==> src/rtl/seven_seg_scan_ctrl.sv <==
// Multiplexed seven-segment scan driver: hex decode, leading-zero blanking, PWM brightness
// and a pending/active double buffer that only swaps at the frame wrap.
module seven_seg_scan_ctrl #(
  parameter int NUM_DIGITS     = 4,
  parameter int DIV            = 10000,
  parameter int BRIGHT_W       = 4,
  parameter bit SEG_ACTIVE_LOW = 1'b1,
  parameter bit DIG_ACTIVE_LOW = 1'b1
) (
  input  logic                      clk,
  input  logic                      rst,
  input  logic [4*NUM_DIGITS-1:0]   data_in,
  input  logic [NUM_DIGITS-1:0]     dp_in,
  input  logic                      load,
  input  logic                      blank_lz,
  input  logic [BRIGHT_W-1:0]       brightness,
  output logic [7:0]                seg,
  output logic [NUM_DIGITS-1:0]     an,
  output logic                      frame_done
);

  localparam int IDX_W = (NUM_DIGITS > 1) ? $clog2(NUM_DIGITS) : 1;
  localparam int DIV_W = (DIV > 1) ? $clog2(DIV) : 1;
  localparam logic [DIV_W-1:0]      DIV_LAST = DIV_W'(DIV - 1);
  localparam logic [DIV_W-1:0]      DIV_PRE  = DIV_W'(DIV - 2);
  localparam logic [IDX_W-1:0]      IDX_LAST = IDX_W'(NUM_DIGITS - 1);
  localparam logic [7:0]            SEG_XOR  = SEG_ACTIVE_LOW ? 8'hFF : 8'h00;
  localparam logic [NUM_DIGITS-1:0] AN_XOR   = DIG_ACTIVE_LOW ? {NUM_DIGITS{1'b1}} : {NUM_DIGITS{1'b0}};

  if ((NUM_DIGITS < 1) || (NUM_DIGITS > 8)) begin : g_bad_num_digits
    $error("seven_seg_scan_ctrl: NUM_DIGITS must be in 1..8");
  end
  if ((DIV < 2) || (DIV < (2 ** BRIGHT_W))) begin : g_bad_div
    $error("seven_seg_scan_ctrl: DIV must be >= 2 and >= 2**BRIGHT_W");
  end

  // Active-high gfedcba pattern for one hex nibble.
  function automatic logic [6:0] hex_to_seg(input logic [3:0] nib);
    logic [6:0] pat;
    case (nib)
      4'h0: pat = 7'h3F;
      4'h1: pat = 7'h06;
      4'h2: pat = 7'h5B;
      4'h3: pat = 7'h4F;
      4'h4: pat = 7'h66;
      4'h5: pat = 7'h6D;
      4'h6: pat = 7'h7D;
      4'h7: pat = 7'h07;
      4'h8: pat = 7'h7F;
      4'h9: pat = 7'h6F;
      4'hA: pat = 7'h77;
      4'hB: pat = 7'h7C;
      4'hC: pat = 7'h39;
      4'hD: pat = 7'h5E;
      4'hE: pat = 7'h79;
      4'hF: pat = 7'h71;
      default: pat = 7'h00;
    endcase
    return pat;
  endfunction

  logic [DIV_W-1:0]        div_cnt_r;
  logic [IDX_W-1:0]        idx_r;
  logic [BRIGHT_W-1:0]     pwm_cnt_r;
  logic [4*NUM_DIGITS-1:0] pend_data_r;
  logic [NUM_DIGITS-1:0]   pend_dp_r;
  logic                    pend_valid_r;
  logic [4*NUM_DIGITS-1:0] act_data_r;
  logic [NUM_DIGITS-1:0]   act_dp_r;
  logic [7:0]              seg_r;
  logic [NUM_DIGITS-1:0]   an_r;
  logic                    frame_done_r;

  logic                    tick_s;
  logic                    wrap_s;
  logic                    lit_s;
  logic [3:0]              cur_nib_s;
  logic                    cur_dp_s;
  logic                    cur_blank_s;
  logic                    zero_run_s;
  logic                    sel_s;
  logic [NUM_DIGITS-1:0]   an_hi_s;
  logic [7:0]              seg_next_s;
  logic [NUM_DIGITS-1:0]   an_next_s;

  assign tick_s = (div_cnt_r == DIV_LAST);
  assign wrap_s = tick_s && (idx_r == {IDX_W{1'b0}});
  assign lit_s  = (&brightness) || (pwm_cnt_r < brightness);

  // Select the scanned digit; zero_run_s tracks "all nibbles from the left down to here are 0".
  always_comb begin
    cur_nib_s   = 4'h0;
    cur_dp_s    = 1'b0;
    cur_blank_s = 1'b0;
    zero_run_s  = 1'b1;
    sel_s       = 1'b0;
    an_hi_s     = {NUM_DIGITS{1'b0}};
    for (int i = NUM_DIGITS - 1; i >= 0; i--) begin
      zero_run_s  = zero_run_s && (act_data_r[4*i +: 4] == 4'h0);
      sel_s       = (idx_r == IDX_W'(i));
      cur_nib_s   = cur_nib_s | ({4{sel_s}} & act_data_r[4*i +: 4]);
      cur_dp_s    = cur_dp_s | (sel_s & act_dp_r[i]);
      cur_blank_s = cur_blank_s | (sel_s & blank_lz & zero_run_s & (i != 0));
      an_hi_s[i]  = sel_s & lit_s;
    end
    seg_next_s = {cur_dp_s, (cur_blank_s ? 7'h00 : hex_to_seg(cur_nib_s))} ^ SEG_XOR;
    an_next_s  = an_hi_s ^ AN_XOR;
  end

  // Slot divider, scan index (leftmost first) and free-running PWM counter.
  always_ff @(posedge clk) begin
    if (rst) begin
      div_cnt_r <= {DIV_W{1'b0}};
      idx_r     <= IDX_LAST;
      pwm_cnt_r <= {BRIGHT_W{1'b0}};
    end else begin
      div_cnt_r <= tick_s ? {DIV_W{1'b0}} : (div_cnt_r + DIV_W'(1));
      pwm_cnt_r <= pwm_cnt_r + BRIGHT_W'(1);
      if (tick_s) begin
        idx_r <= (idx_r == {IDX_W{1'b0}}) ? IDX_LAST : (idx_r - IDX_W'(1));
      end else begin
        idx_r <= idx_r;
      end
    end
  end

  // Double buffer: the swap reads pending before any same-cycle load, so that load survives.
  always_ff @(posedge clk) begin
    if (rst) begin
      pend_data_r  <= {(4*NUM_DIGITS){1'b0}};
      pend_dp_r    <= {NUM_DIGITS{1'b0}};
      pend_valid_r <= 1'b0;
      act_data_r   <= {(4*NUM_DIGITS){1'b0}};
      act_dp_r     <= {NUM_DIGITS{1'b0}};
    end else begin
      if (load) begin
        pend_data_r  <= data_in;
        pend_dp_r    <= dp_in;
        pend_valid_r <= 1'b1;
      end else if (wrap_s) begin
        pend_valid_r <= 1'b0;
      end else begin
        pend_valid_r <= pend_valid_r;
      end
      if (wrap_s && pend_valid_r) begin
        act_data_r <= pend_data_r;
        act_dp_r   <= pend_dp_r;
      end else begin
        act_data_r <= act_data_r;
        act_dp_r   <= act_dp_r;
      end
    end
  end

  // Output registers; frame_done is anticipated one cycle so it coincides with the wrap cycle.
  always_ff @(posedge clk) begin
    if (rst) begin
      seg_r        <= SEG_XOR;
      an_r         <= AN_XOR;
      frame_done_r <= 1'b0;
    end else begin
      seg_r        <= seg_next_s;
      an_r         <= an_next_s;
      frame_done_r <= (div_cnt_r == DIV_PRE) && (idx_r == {IDX_W{1'b0}});
    end
  end

  assign seg        = seg_r;
  assign an         = an_r;
  assign frame_done = frame_done_r;

endmodule

==> config.mk <==
export PLATFORM = ihp-sg13g2
export DESIGN_NAME = seven_seg_scan_ctrl
export DESIGN_NICKNAME = d
export VERILOG_FILES = /design/src/rtl/seven_seg_scan_ctrl.sv
export SDC_FILE = /design/constraint.sdc
export NUM_CORES = 1
export LEC_CHECK = 0
export ABC_AREA = 1
export BUFFER_PORTS_ARGS = -buffer_cell sg13g2_buf_2
export CAP_MARGIN = 20
export CORE_MARGIN = 20
export CORE_UTILIZATION = 45
export CTS_BUF_LIST = sg13g2_buf_8
export DETAILED_ROUTE_END_ITERATION = 10
export PLACE_DENSITY = 0.69
export RECOVER_POWER = 25
export SLEW_MARGIN = 5
export SYNTH_ARGS = -nofsm -noshare
export SYNTH_HDL_FRONTEND = slang
export SYNTH_SLANG_ARGS = --single-unit
==> constraint.sdc <==
create_clock -name clk -period 1.2 [get_ports clk]
set_clock_uncertainty 0.05 [all_clocks]
set_input_delay 0.36 -clock clk [delete_from_list [all_inputs] [get_ports clk]]
set_output_delay 0.36 -clock clk [all_outputs]
set_load 0.02 [all_outputs]
# After elaboration in Yosys (flattened, before gate mapping)
# Memory sizes are Yosys's and may differ from the RTL's.
# Cells that the tools add are included.
# totals
reg_bits	74
mem_bits_ro	112
inputBits	28
out_inout_bits	13
elab_cells	66
memories	1
# mem_list
memory	words	word_bits	rd	rd_clocked_by_memory_dff	write_ports	line_no	text
(no name shown)	16	7	1	0	0	40	case (nib)
# op_classes
addsub	3
n_lt_le_gt_ge	1
eq_ne	5
muxes	4
bitwise	28
n_reduce_logical	13
# ops
op	n
14-bit == test (second input constant)	2
4-bit bitwise AND	4
14-bit by 1-bit adder with 14-bit output (second input constant)	1
1-bit bitwise AND	14
4-bit logical NOT	3
4-bit bitwise OR	3
8-bit inverter	1
7-bit 2-to-1 mux	1
1-bit logical AND	5
1-bit bitwise OR	5
4-bit by 1-bit adder with 4-bit output (second input constant)	1
2-bit == test (second input constant)	2
4-bit less-than comparator	1
4-bit inverter	1
4-bit AND reduction	1
2-bit by 1-bit == test with 1-bit output (second input constant)	1
2-bit logical NOT	1
1-bit 2-to-1 mux	2
2-bit 2-to-1 mux	1
2-bit nonzero test	1
2-bit OR reduction	1
2-bit by 1-bit subtractor with 2-bit output (second input constant)	1
1-bit logical OR	1

# Longest topological paths before layout
# Gate-level depths: netlist of run 1.
# An unclocked memory read counts as a cell.
# depth
word_depth	8
mapped_depth	11
ltp_nobuf	11

# Worst setup path after synthesis of run 1
# Ideal clock, no wire load.
# synth_path
kind	register -> register
start	register div_cnt_r[0]
end	register div_cnt_r[13]
setup_ps	119
t_arrival_ps	998
required_time_ps	1031
path_slack_ps	33
stages_incl_launch_ff	8
n_path_buf	0
period_less_slack_ps	1167
path_cell_list	dfrbpq_1 -> nand2_2 -> nor3_2 -> nand4_1 -> nor3_2 -> nand3_1 -> nand2b_2 -> nor2b_2
# synth_via
elab_chain_len	2
word_cells_on_any_way	3
cone_classes	1 x add/sub; 1 x eq/ne; 1 x reduce/logical
# synth_rtl
element	line_no	text
start: declaration	62	logic [DIV_W-1:0] div_cnt_r;
start signal: assignment	113	div_cnt_r <= {DIV_W{1'b0}};
start signal: assignment	117	div_cnt_r <= tick_s ? {DIV_W{1'b0}} : (div_cnt_r + DIV_W'(1));
parallel branches: the longest is 2 deep, another holds 14-bit by 1-bit adder with 14-bit output	-	
# Several ways; the timed one is not identified.
# A chain may end at the register's enable or synchronous reset.

# Worst setup path in the final report of run 1
# Ends and elaborated chain as after synthesis.

==> results of run 1 <==
==> worst register-to-register path: stages (launching register included) <==
cell and delay [ns]:
dfrbpq_2 0.19, nand2_2 0.07, nor3_2 0.12, nand4_1 0.13
buf_2 0.12, nor3_2 0.13, nand3_1 0.14, nand2b_2 0.05
nor2b_2 0.09
==> metrics by stage <==
stage               hold WS [ns]  area [µm²]  total power (µW)  instances  utilization (%)
finish                     0.239        8030              5300        564             60.7
global route               0.223        8030              5460        564             60.7
CTS                        0.240        7840              5340        554             59.3
detailed placement         0.233        7340              3610        528             55.5
global placement           0.211        7340              3610        528             55.5
floorplan                  0.196        6690              3530        458                -
==> cells by family after synthesis <==
kind of cell              Yosys count  synth area share, %
AOI/OAI and AO/OA                 113                 16.9
buffers and inverters              81                 7.69
DFF                                74                 58.9
other                               1                0.118
and+or+nand+nor                   114                 15.9
xor gates and xnor gates            2                0.471
==> what timing repair did <==
action	CTS	global route
setup buffers	3	10
pin swaps	0	15
endpoints found under the setup margin	14	41
resized for setup	11	31
==> report_power, final <==
part           switching [µW]  internal, µW
clock network             670          1040
registers                24.5          3370
logic                     122          72.1
total                     817          4490
==> placed cells by master, fill, tap and decap left out, drive strengths merged, types with 2 or more instances in the layout <==
| master | netlist | layout |
|---|---|---|
| buf | 16 | 116 |
| o21ai | 54 | 54 |
| xor2 | 2 | 2 |
| nand4 | 2 | 2 |
| nor4 | 5 | 5 |
| a22oi | 7 | 7 |
| dfrbpq | 74 | 74 |
| nand2b | 7 | 7 |
| a21oi | 51 | 51 |
| nand3 | 10 | 10 |
| nor3 | 18 | 18 |
| nand2 | 32 | 32 |
| inv | 65 | 71 |
| nor2b | 7 | 7 |
| tiehi | 1 | 74 |
| nor2 | 31 | 31 |
==> final cells by class <==
cell class,instances,area [µm²]
clock buffer,17,401
multi-input combinational,229,2170
fill,715,5200
tie,74,537
timing repair buffer,99,887
clock inverter,6,32.7
inverter,65,368
sequential,74,3630
==> per-layer routing <==
| metal | GRT usage (%) | share of wire (%) | vias up | wire length, µm |
|---|---|---|---|---|
| Metal2 | 15.2 | 55 | 1202 | 5780 |
| Metal3 | 9.62 | 43 | 57 | 4450 |
| Metal1 | - | - | 1606 | - |
| Metal5 | 0 | 0 | - | 0 |
| Metal4 | 0 | 2.1 | 0 | 218 |
==> worst paths after layout <==
| kind | start | endpoint | slack, ns | cells after the start |
|---|---|---|---|---|
| setup reg to reg | div_cnt_r[0] | div_cnt_r[13] | -0.02 | 8 |
| hold / removal | pwm_cnt_r[0] | pwm_cnt_r[0] | 0.24 | 1 |
| hold reg to reg | pwm_cnt_r[0] | pwm_cnt_r[0] | 0.24 | 1 |
| setup / recovery | div_cnt_r[0] | div_cnt_r[13] | -0.02 | 8 |
==> state kept, by name, indices dropped and copies added (netlist names) <==
signal        count
act_data_r       16
act_dp_r          4
an                4
div_cnt_r        14
frame_done        1
idx_r             2
pend_data_r      16
pend_dp_r         4
pend_valid_r      1
pwm_cnt_r         4
seg               8
==> reports/metrics.cfg, run 1 <==
[outcome]
outcome = finished, violations left
violations = max-fanout violations, negative setup slack

[floorplan]
initial_core_util_pct = 46.6
die_y_um = 157
coreArea_mm2 = 0.0132
rows = 30
fp.dieW_um = 157
die_area_mm2 = 0.0246
ioPinCount = 41
taps = 0

[setup_path]
cp_num_buf_inv = 1
path_cells = nand2_2 -> nor3_2 -> nand4_1 -> buf_2 -> nor3_2 -> nand3_1 -> nand2b_2 -> nor2b_2
critPathTopFamily = simple AND/OR/NAND/NOR gates
crit_top_cell = nor3_2
critPathSlowestCell = dfrbpq_2
arrival_ns = 1.27
slowest_delay_ns = 0.19
worst_setup_path_end_kind = flip-flop
setup.worst_path.class = flip-flop to flip-flop
cp_max_fo = 3
cp_data_required_time_ns = 1.25
startpoint_type = flip-flop

[synthesis]
ys.flop_type = dfrbpq_1
syn-instance-count = 385
synth_cell_type_count = 25
syn_avg_cell_area_um2 = 16.0
synth.top_cells.by_count = dfrbpq_1, inv_1, o21ai_1, a21oi_1, nor2_1
synth_largest_area_cell = dfrbpq_1
ys_seq_area_share_pct = 58.9
synth_top_area_share_pct = 58.9
synth_area_leaders = dfrbpq_1, o21ai_1, a21oi_1
ys_ff_latch = 74
synth_area_mm2 = 0.00616
yosys_warnings = 1
synth.most_common_cell = dfrbpq_1

[sta]
worst_slew_margin_rel_pct = 92.1
setup_ws_ns = -0.0182
tns_ns = -0.0182
worst_pin_slew_ns = 0.198
maxSlewViolCount = 0
min_period_over_period_pct = 102
max_freq_mhz = 821
hold_viol_final = 0
drv_fanout = 1
setup_violations = 1
rsz0062_at_grt = true
min_period_ns = 1.22

[global_route]
grt_pass1_vias = 2908
grt_use_total_pct = 6.04
grt_overflow = 0
grt_start_max_net_pins = 17
antenna_found_initial = 0
grt_pass1_wl_um = 16800

[placement]
portBuffers = 40
pre_cts_ws_ns = -0.0655
gp_congestion = 0.494
hpwl_um = 7850

[min_path]
hold_path.class = flip-flop to flip-flop

[clocking]
insertion_delay_ns = 0.23
clk_path_buf_depth = 2
root_buffer = buf_8
clock-sinks = 74
cts_tree = done
h-tree-depth = 4
cts_made_buffers = 17
path_clk_slew_ns = 0.03
ctsHoldBuffers = 0

[drt]
drt-initial-drc-count = 145
avgViaCountPerCell = 5.08
ant_nets = 0
vias = 2865
drc_errors = 0
drt_first_pass_iters = 4
routed_wl_um = 10500
wl_per_cell_um = 18.5

[cells_and_area]
drive_gt1_share_pct = 20.6
layout.nets = 588
synthToLayoutAreaGrowth_pct = 30.4
num_antenna_cells = 0

[power_and_ir_drop]
p_leak_uw = 0.362
powerDensity_mw_per_mm2 = 660
peakVddDrop_mv = 7.64

[run]
maxCapViolCount = 0

Note: power is estimated with default switching activity, not from simulation.
==> inputs of run 2 (changes only) <==
CORE_UTILIZATION = 25   (was 45)
PLACE_DENSITY = not set   (was 0.69)
==> run 2 against run 1 <==
  * The run still ends with max-fanout violations, negative setup slack unresolved
  * Worst hold slack got worse by 0.0090 ns
  * Total power rose by 0.24%
  * Final cell count rose by 3.5%
  * Sequential share of layout area fell by 0.76 points
  * Sequential cell count did not move
  * Worst setup slack improved by 0.0028 ns
  * Die area rose by 57%
  * Non-clock buffer count rose by 20
  * Wire length rose by 13%
  * Critical endpoint is now seg[3]
==> reports/metrics.cfg, run 2 (synthesis gave the netlist of run 1 again) <==
[global_route]
grt_use_total_pct = 4.11
grt_start_max_net_pins = 17
grt_pass1_wl_um = 18400
grt_pass1_vias = 3025
antenna_found_initial = 0
grt_overflow = 0

[floorplan]
ioPinCount = 41
taps = 0
fp.dieW_um = 197
initial_core_util_pct = 26.0
rows = 40
coreArea_mm2 = 0.0237
die_y_um = 197
die_area_mm2 = 0.0388

[drt]
top_layer = Metal4
ant_nets = 0
wl_per_cell_um = 20.3
wl_metal2_um = 6300
drt_first_pass_iters = 4
routed_wl_um = 11800
dr_wl_metal4_um = 295
drt-initial-drc-count = 163
metal3_length_um = 5240
vias = 2982
drc_errors = 0
avgViaCountPerCell = 5.11

[cells_and_area]
synthToLayoutAreaGrowth_pct = 32.8
mostFrequentLayoutCells = tiehi, buf_1, dfrbpq_1
num_antenna_cells = 0
final_common_cell = tiehi
reg_top3 = act_data_r (16), pend_data_r (16), div_cnt_r (14)
layout.nets = 608
seqCellArea_mm2 = 0.00364
multiInputGateArea_mm2 = 0.00219
drive_gt1_share_pct = 20.7
final_util_pct = 34.6
num-fill-cells = 1558

[clocking]
clock-sinks = 74
root_buffer = buf_8
h-tree-depth = 4
clk_path_buf_depth = 2
cts_tree = done
ctsHoldBuffers = 0
insertion_delay_ns = 0.23
cts_made_buffers = 17
path_clk_slew_ns = 0.03

[setup_path]
arrival_ns = 1.28
crit_top_cell = nand2_1
cp_data_required_time_ns = 1.26
cp_num_buf_inv = 3
critPathSlowestCell = dfrbpq_2
r2r_end = seg[3]
cp_max_fo = 5
r2r_slack_ns = -0.02
slowest_delay_ns = 0.22
setup.worst_path.class = flip-flop to flip-flop
rr_startpoint = idx_r[1]
worst_setup_path_end_kind = flip-flop
rr_worst_depth = 11
startpoint_type = flip-flop
path_cells = inv_4 -> nor2_2 -> nand2_2 -> o21ai_1 -> nor2b_2 -> buf_2 -> a21oi_2 -> nand3_1 -> nand2_1 -> inv_2 -> nand2_1
critPathTopFamily = simple AND/OR/NAND/NOR gates

[sta]
worst_pin_slew_ns = 0.200
rsz0062_at_grt = true
tns_ns = -0.0210
drv_fanout = 1
worst_slew_margin_rel_pct = 92.0
max_freq_mhz = 823
setup_violations = 2
min_period_ns = 1.22
hold_viol_final = 0
maxSlewViolCount = 0
min_period_over_period_pct = 101
setup_ws_ns = -0.0155

[outcome]
violations = max-fanout violations, negative setup slack
outcome = finished, violations left

[min_path]
hold_path.class = flip-flop to flip-flop
hold_end = pwm_cnt_r[0]
min_path_cells = 1
min-delay-start = pwm_cnt_r[0]

[run]
maxCapViolCount = 0

[placement]
gp_congestion = 0.500
portBuffers = 40
hpwl_um = 8930

[power_and_ir_drop]
peakVddDrop_mv = 8.13
powerDensity_mw_per_mm2 = 650
p_leak_uw = 1.00

## run 2: cell count changes in the layout (fill, tap and decap cells not counted), sizes merged
cell	before	now
buf	116	136
## run 2: layout make-up
| type | count | share of cell area [%] |
|---|---|---|
| sequential | 74 | 44.5 |
| multi-input combinational | 229 | 26.8 |
| inverter | 65 | 4.50 |
| timing repair buffer | 119 | 12.3 |
| clock inverter | 6 | 0.399 |
| clock buffer | 17 | 4.90 |
| tie | 74 | 6.57 |
## run 2: how the worst max path moves through the flow
stage                     depth (start not counted)             to    startpoint
after floorplan                                   7  div_cnt_r[13]  div_cnt_r[0]
after global routing                             11         seg[3]      idx_r[0]
after global placement                            9         seg[6]      idx_r[1]
after CTS                                        11         seg[3]      idx_r[1]
after detailed placement                          9         seg[6]      idx_r[1]
final                                            11         seg[3]      idx_r[1]
## run 2: what timing repair did
item / 4_1_cts / 5_1_grt
setup buffers: 7 / 17
pin swaps: 1 / 18
endpoints found under the setup margin: 15 / 42
resized for setup: 13 / 35
## run 2: through the flow
step / power, µW / hold slack (ns) / cell area, µm² / setup slack (ns) / cells
after detailed placement: 3630 / 0.229 / 7430 / -0.115 / 537
after CTS: 5360 / 0.232 / 7970 / 0.0113 / 567
after floorplan: 3530 / 0.196 / 6690 / 0.0329 / 458
final: 5320 / 0.230 / 8180 / -0.0155 / 584
after global routing: 5480 / 0.237 / 8180 / -0.0928 / 584
after global placement: 3620 / 0.214 / 7420 / -0.0332 / 536
## run 2: layer usage
metal / GRT usage (%) / vias to the layer above
Metal2: 10.0 / 1287
Metal3: 6.74 / 53
Metal5: 0 / -
Metal4: 0.0114 / 0
Metal1: - / 1642
## run 2: where the power goes
group	switching [µW]	internal, µW	total, µW
clock	668	1040	1710
combinational	129	76.9	206
sequential	26.0	3370	3400
total	823	4490	5320
==> inputs of run 3 (changes only) <==
--- a/config.mk
+++ b/config.mk
@@ -10,5 +10,5 @@
 export CAP_MARGIN = 20
 export CORE_MARGIN = 20
-export CORE_UTILIZATION = 25
+export CORE_UTILIZATION = 40
 export CTS_BUF_LIST = sg13g2_buf_8
 export DETAILED_ROUTE_END_ITERATION = 10
==> constraint.sdc (replaced) <==
create_clock -name clk -period 1.6 [get_ports clk]
set_clock_uncertainty 0.05 [all_clocks]
set_input_delay 0.32 -clock clk [delete_from_list [all_inputs] [get_ports clk]]
set_output_delay 0.32 -clock clk [all_outputs]
set_load 0.02 [all_outputs]
==> run 3 against run 2 <==
  * The run ends with max-fanout violations unresolved
  * Global-route usage up 1.2 points
  * Combinational power fell by 33%
  * Critical path type unchanged
  * Highest routed layer unchanged
  * Sequential share of layout area rose by 3.7 points
  * Utilization rose by 16 points
==> reports/metrics.cfg, run 3 (synthesis gave the netlist of run 1 again) <==
[outcome]
outcome = finished, violations left
violations = max-fanout violations

[power_and_ir_drop]
powerDensity_mw_per_mm2 = 525
peakVddDrop_mv = 7.53
p_leak_uw = 0.494

[global_route]
antenna_found_initial = 0
grt_overflow = 0
grt_pass1_vias = 2857
grt_use_total_pct = 5.32
grt_pass1_wl_um = 16300
grt_start_max_net_pins = 17

[setup_path]
worst_setup_path_end_kind = flip-flop
crit_top_cell = nor2_1
startpoint_type = flip-flop
cp_max_fo = 5
critPathSlowestCell = dfrbpq_1
cp_data_required_time_ns = 1.65
setup.worst_path.class = flip-flop to flip-flop
slowest_delay_ns = 0.22
arrival_ns = 1.48
path_cells = inv_1 -> nand2_1 -> nor2_1 -> nor2_1 -> nor2b_1 -> inv_1 -> a21oi_1 -> nand2_1 -> nor2_1 -> nor2_1 -> nand2_1

[clocking]
h-tree-depth = 4
clock-sinks = 74
path_clk_slew_ns = 0.03
ctsResizeCount = 0
cts_made_buffers = 17
postCtsSetupBuffers = 0
ctsHoldBuffers = 0
clk_path_buf_depth = 2
cts_tree = done
insertion_delay_ns = 0.22
root_buffer = buf_8

[floorplan]
fp.dieW_um = 164
taps = 0
ioPinCount = 41
coreArea_mm2 = 0.0150
die_area_mm2 = 0.0269
initial_core_util_pct = 41.1
die_y_um = 164
rows = 32

[sta]
worst_pin_slew_ns = 0.246
worst_slew_margin_rel_pct = 90.2
max_freq_mhz = 702
min_period_ns = 1.43
tns_ns = 0
setup_ws_ns = 0.175
setup_violations = 0
rsz0062_at_grt = false
min_period_over_period_pct = 89.1
drv_fanout = 1
hold_viol_final = 0
maxSlewViolCount = 0

[drt]
routed_wl_um = 9860
avgViaCountPerCell = 5.29
ant_nets = 0
wl_metal2_um = 5030
metal3_length_um = 4530
drc_errors = 0
vias = 2802
wl_per_cell_um = 18.6
drt-initial-drc-count = 133
dr_wl_metal4_um = 294
drt_first_pass_iters = 4

[placement]
pre_cts_ws_ns = 0.208
portBuffers = 40
hpwl_um = 7760
gp_congestion = 0.492

[cells_and_area]
drive_gt1_share_pct = 10.2
num-fill-cells = 897
layout.nets = 554
reg_top3 = act_data_r (16), pend_data_r (16), div_cnt_r (14)
mostFrequentLayoutCells = dfrbpq_1, tiehi, inv_1
synthToLayoutAreaGrowth_pct = 22.2
num_antenna_cells = 0

[min_path]
hold_path.class = input pin to flip-flop

[run]
maxCapViolCount = 0

## run 3: changes by cell type in the layout (fill, tap and decap cells not counted), sizes merged
cell and change:
buf -54
## run 3: worst paths after layout
check | startpoint | end | slack (ns) | cells after the start
setup / recovery | idx_r[1] | seg[0] | 0.17 | 11
hold / removal | data_in[15] | pend_data_r[15] | 0.21 | 3
setup reg to reg | idx_r[1] | seg[0] | 0.17 | 11
hold reg to reg | pwm_cnt_r[0] | pwm_cnt_r[0] | 0.21 | 1
## run 3: per-stage QoR
stage | utilization [%] | cell area, µm² | instances | power [µW] | hold slack (ns)
after floorplan | - | 6690 | 458 | 2650 | 0.196
final | 50.2 | 7520 | 530 | 3950 | 0.213
after global placement | 47.5 | 7120 | 507 | 2700 | 0.209
after CTS | 50.4 | 7550 | 530 | 3980 | 0.201
after global routing | 50.2 | 7520 | 530 | 4080 | 0.197
after detailed placement | 47.5 | 7120 | 507 | 2700 | 0.211
## run 3: worst max-delay path: cells and delay by family (launching register included)
kind / cells / cell delay (ns)
simple gates: 8 / 0.71
flops: 1 / 0.22
buf+inv: 2 / 0.17
compound gates: 1 / 0.15
## run 3: metal layers
metal / global-route usage [%] / part of all wire [%] / vias to the layer above
Metal4: 0.0513 / 3.0 / 0
Metal3: 8.78 / 46 / 66
Metal2: 12.9 / 51 / 1198
Metal1: - / - / 1538
Metal5: 0 / 0 / -
## run 3: area by class of cell
type / instances / area, µm² / share of cell area [%]
repair buffers: 65 / 521 / 6.92
clock buffers: 17 / 401 / 5.33
flip-flops and latches: 74 / 3630 / 48.2
tie cells: 74 / 537 / 7.14
inverters: 65 / 354 / 4.70
clock inverters: 6 / 32.7 / 0.434
multi-input cells: 229 / 2050 / 27.3
## run 3: where the power goes
part | switching, µW | total, µW | internal (µW)
clock network | 483 | 1270 | 783
logic | 88.1 | 137 | 48.5
registers | 19.3 | 2550 | 2530
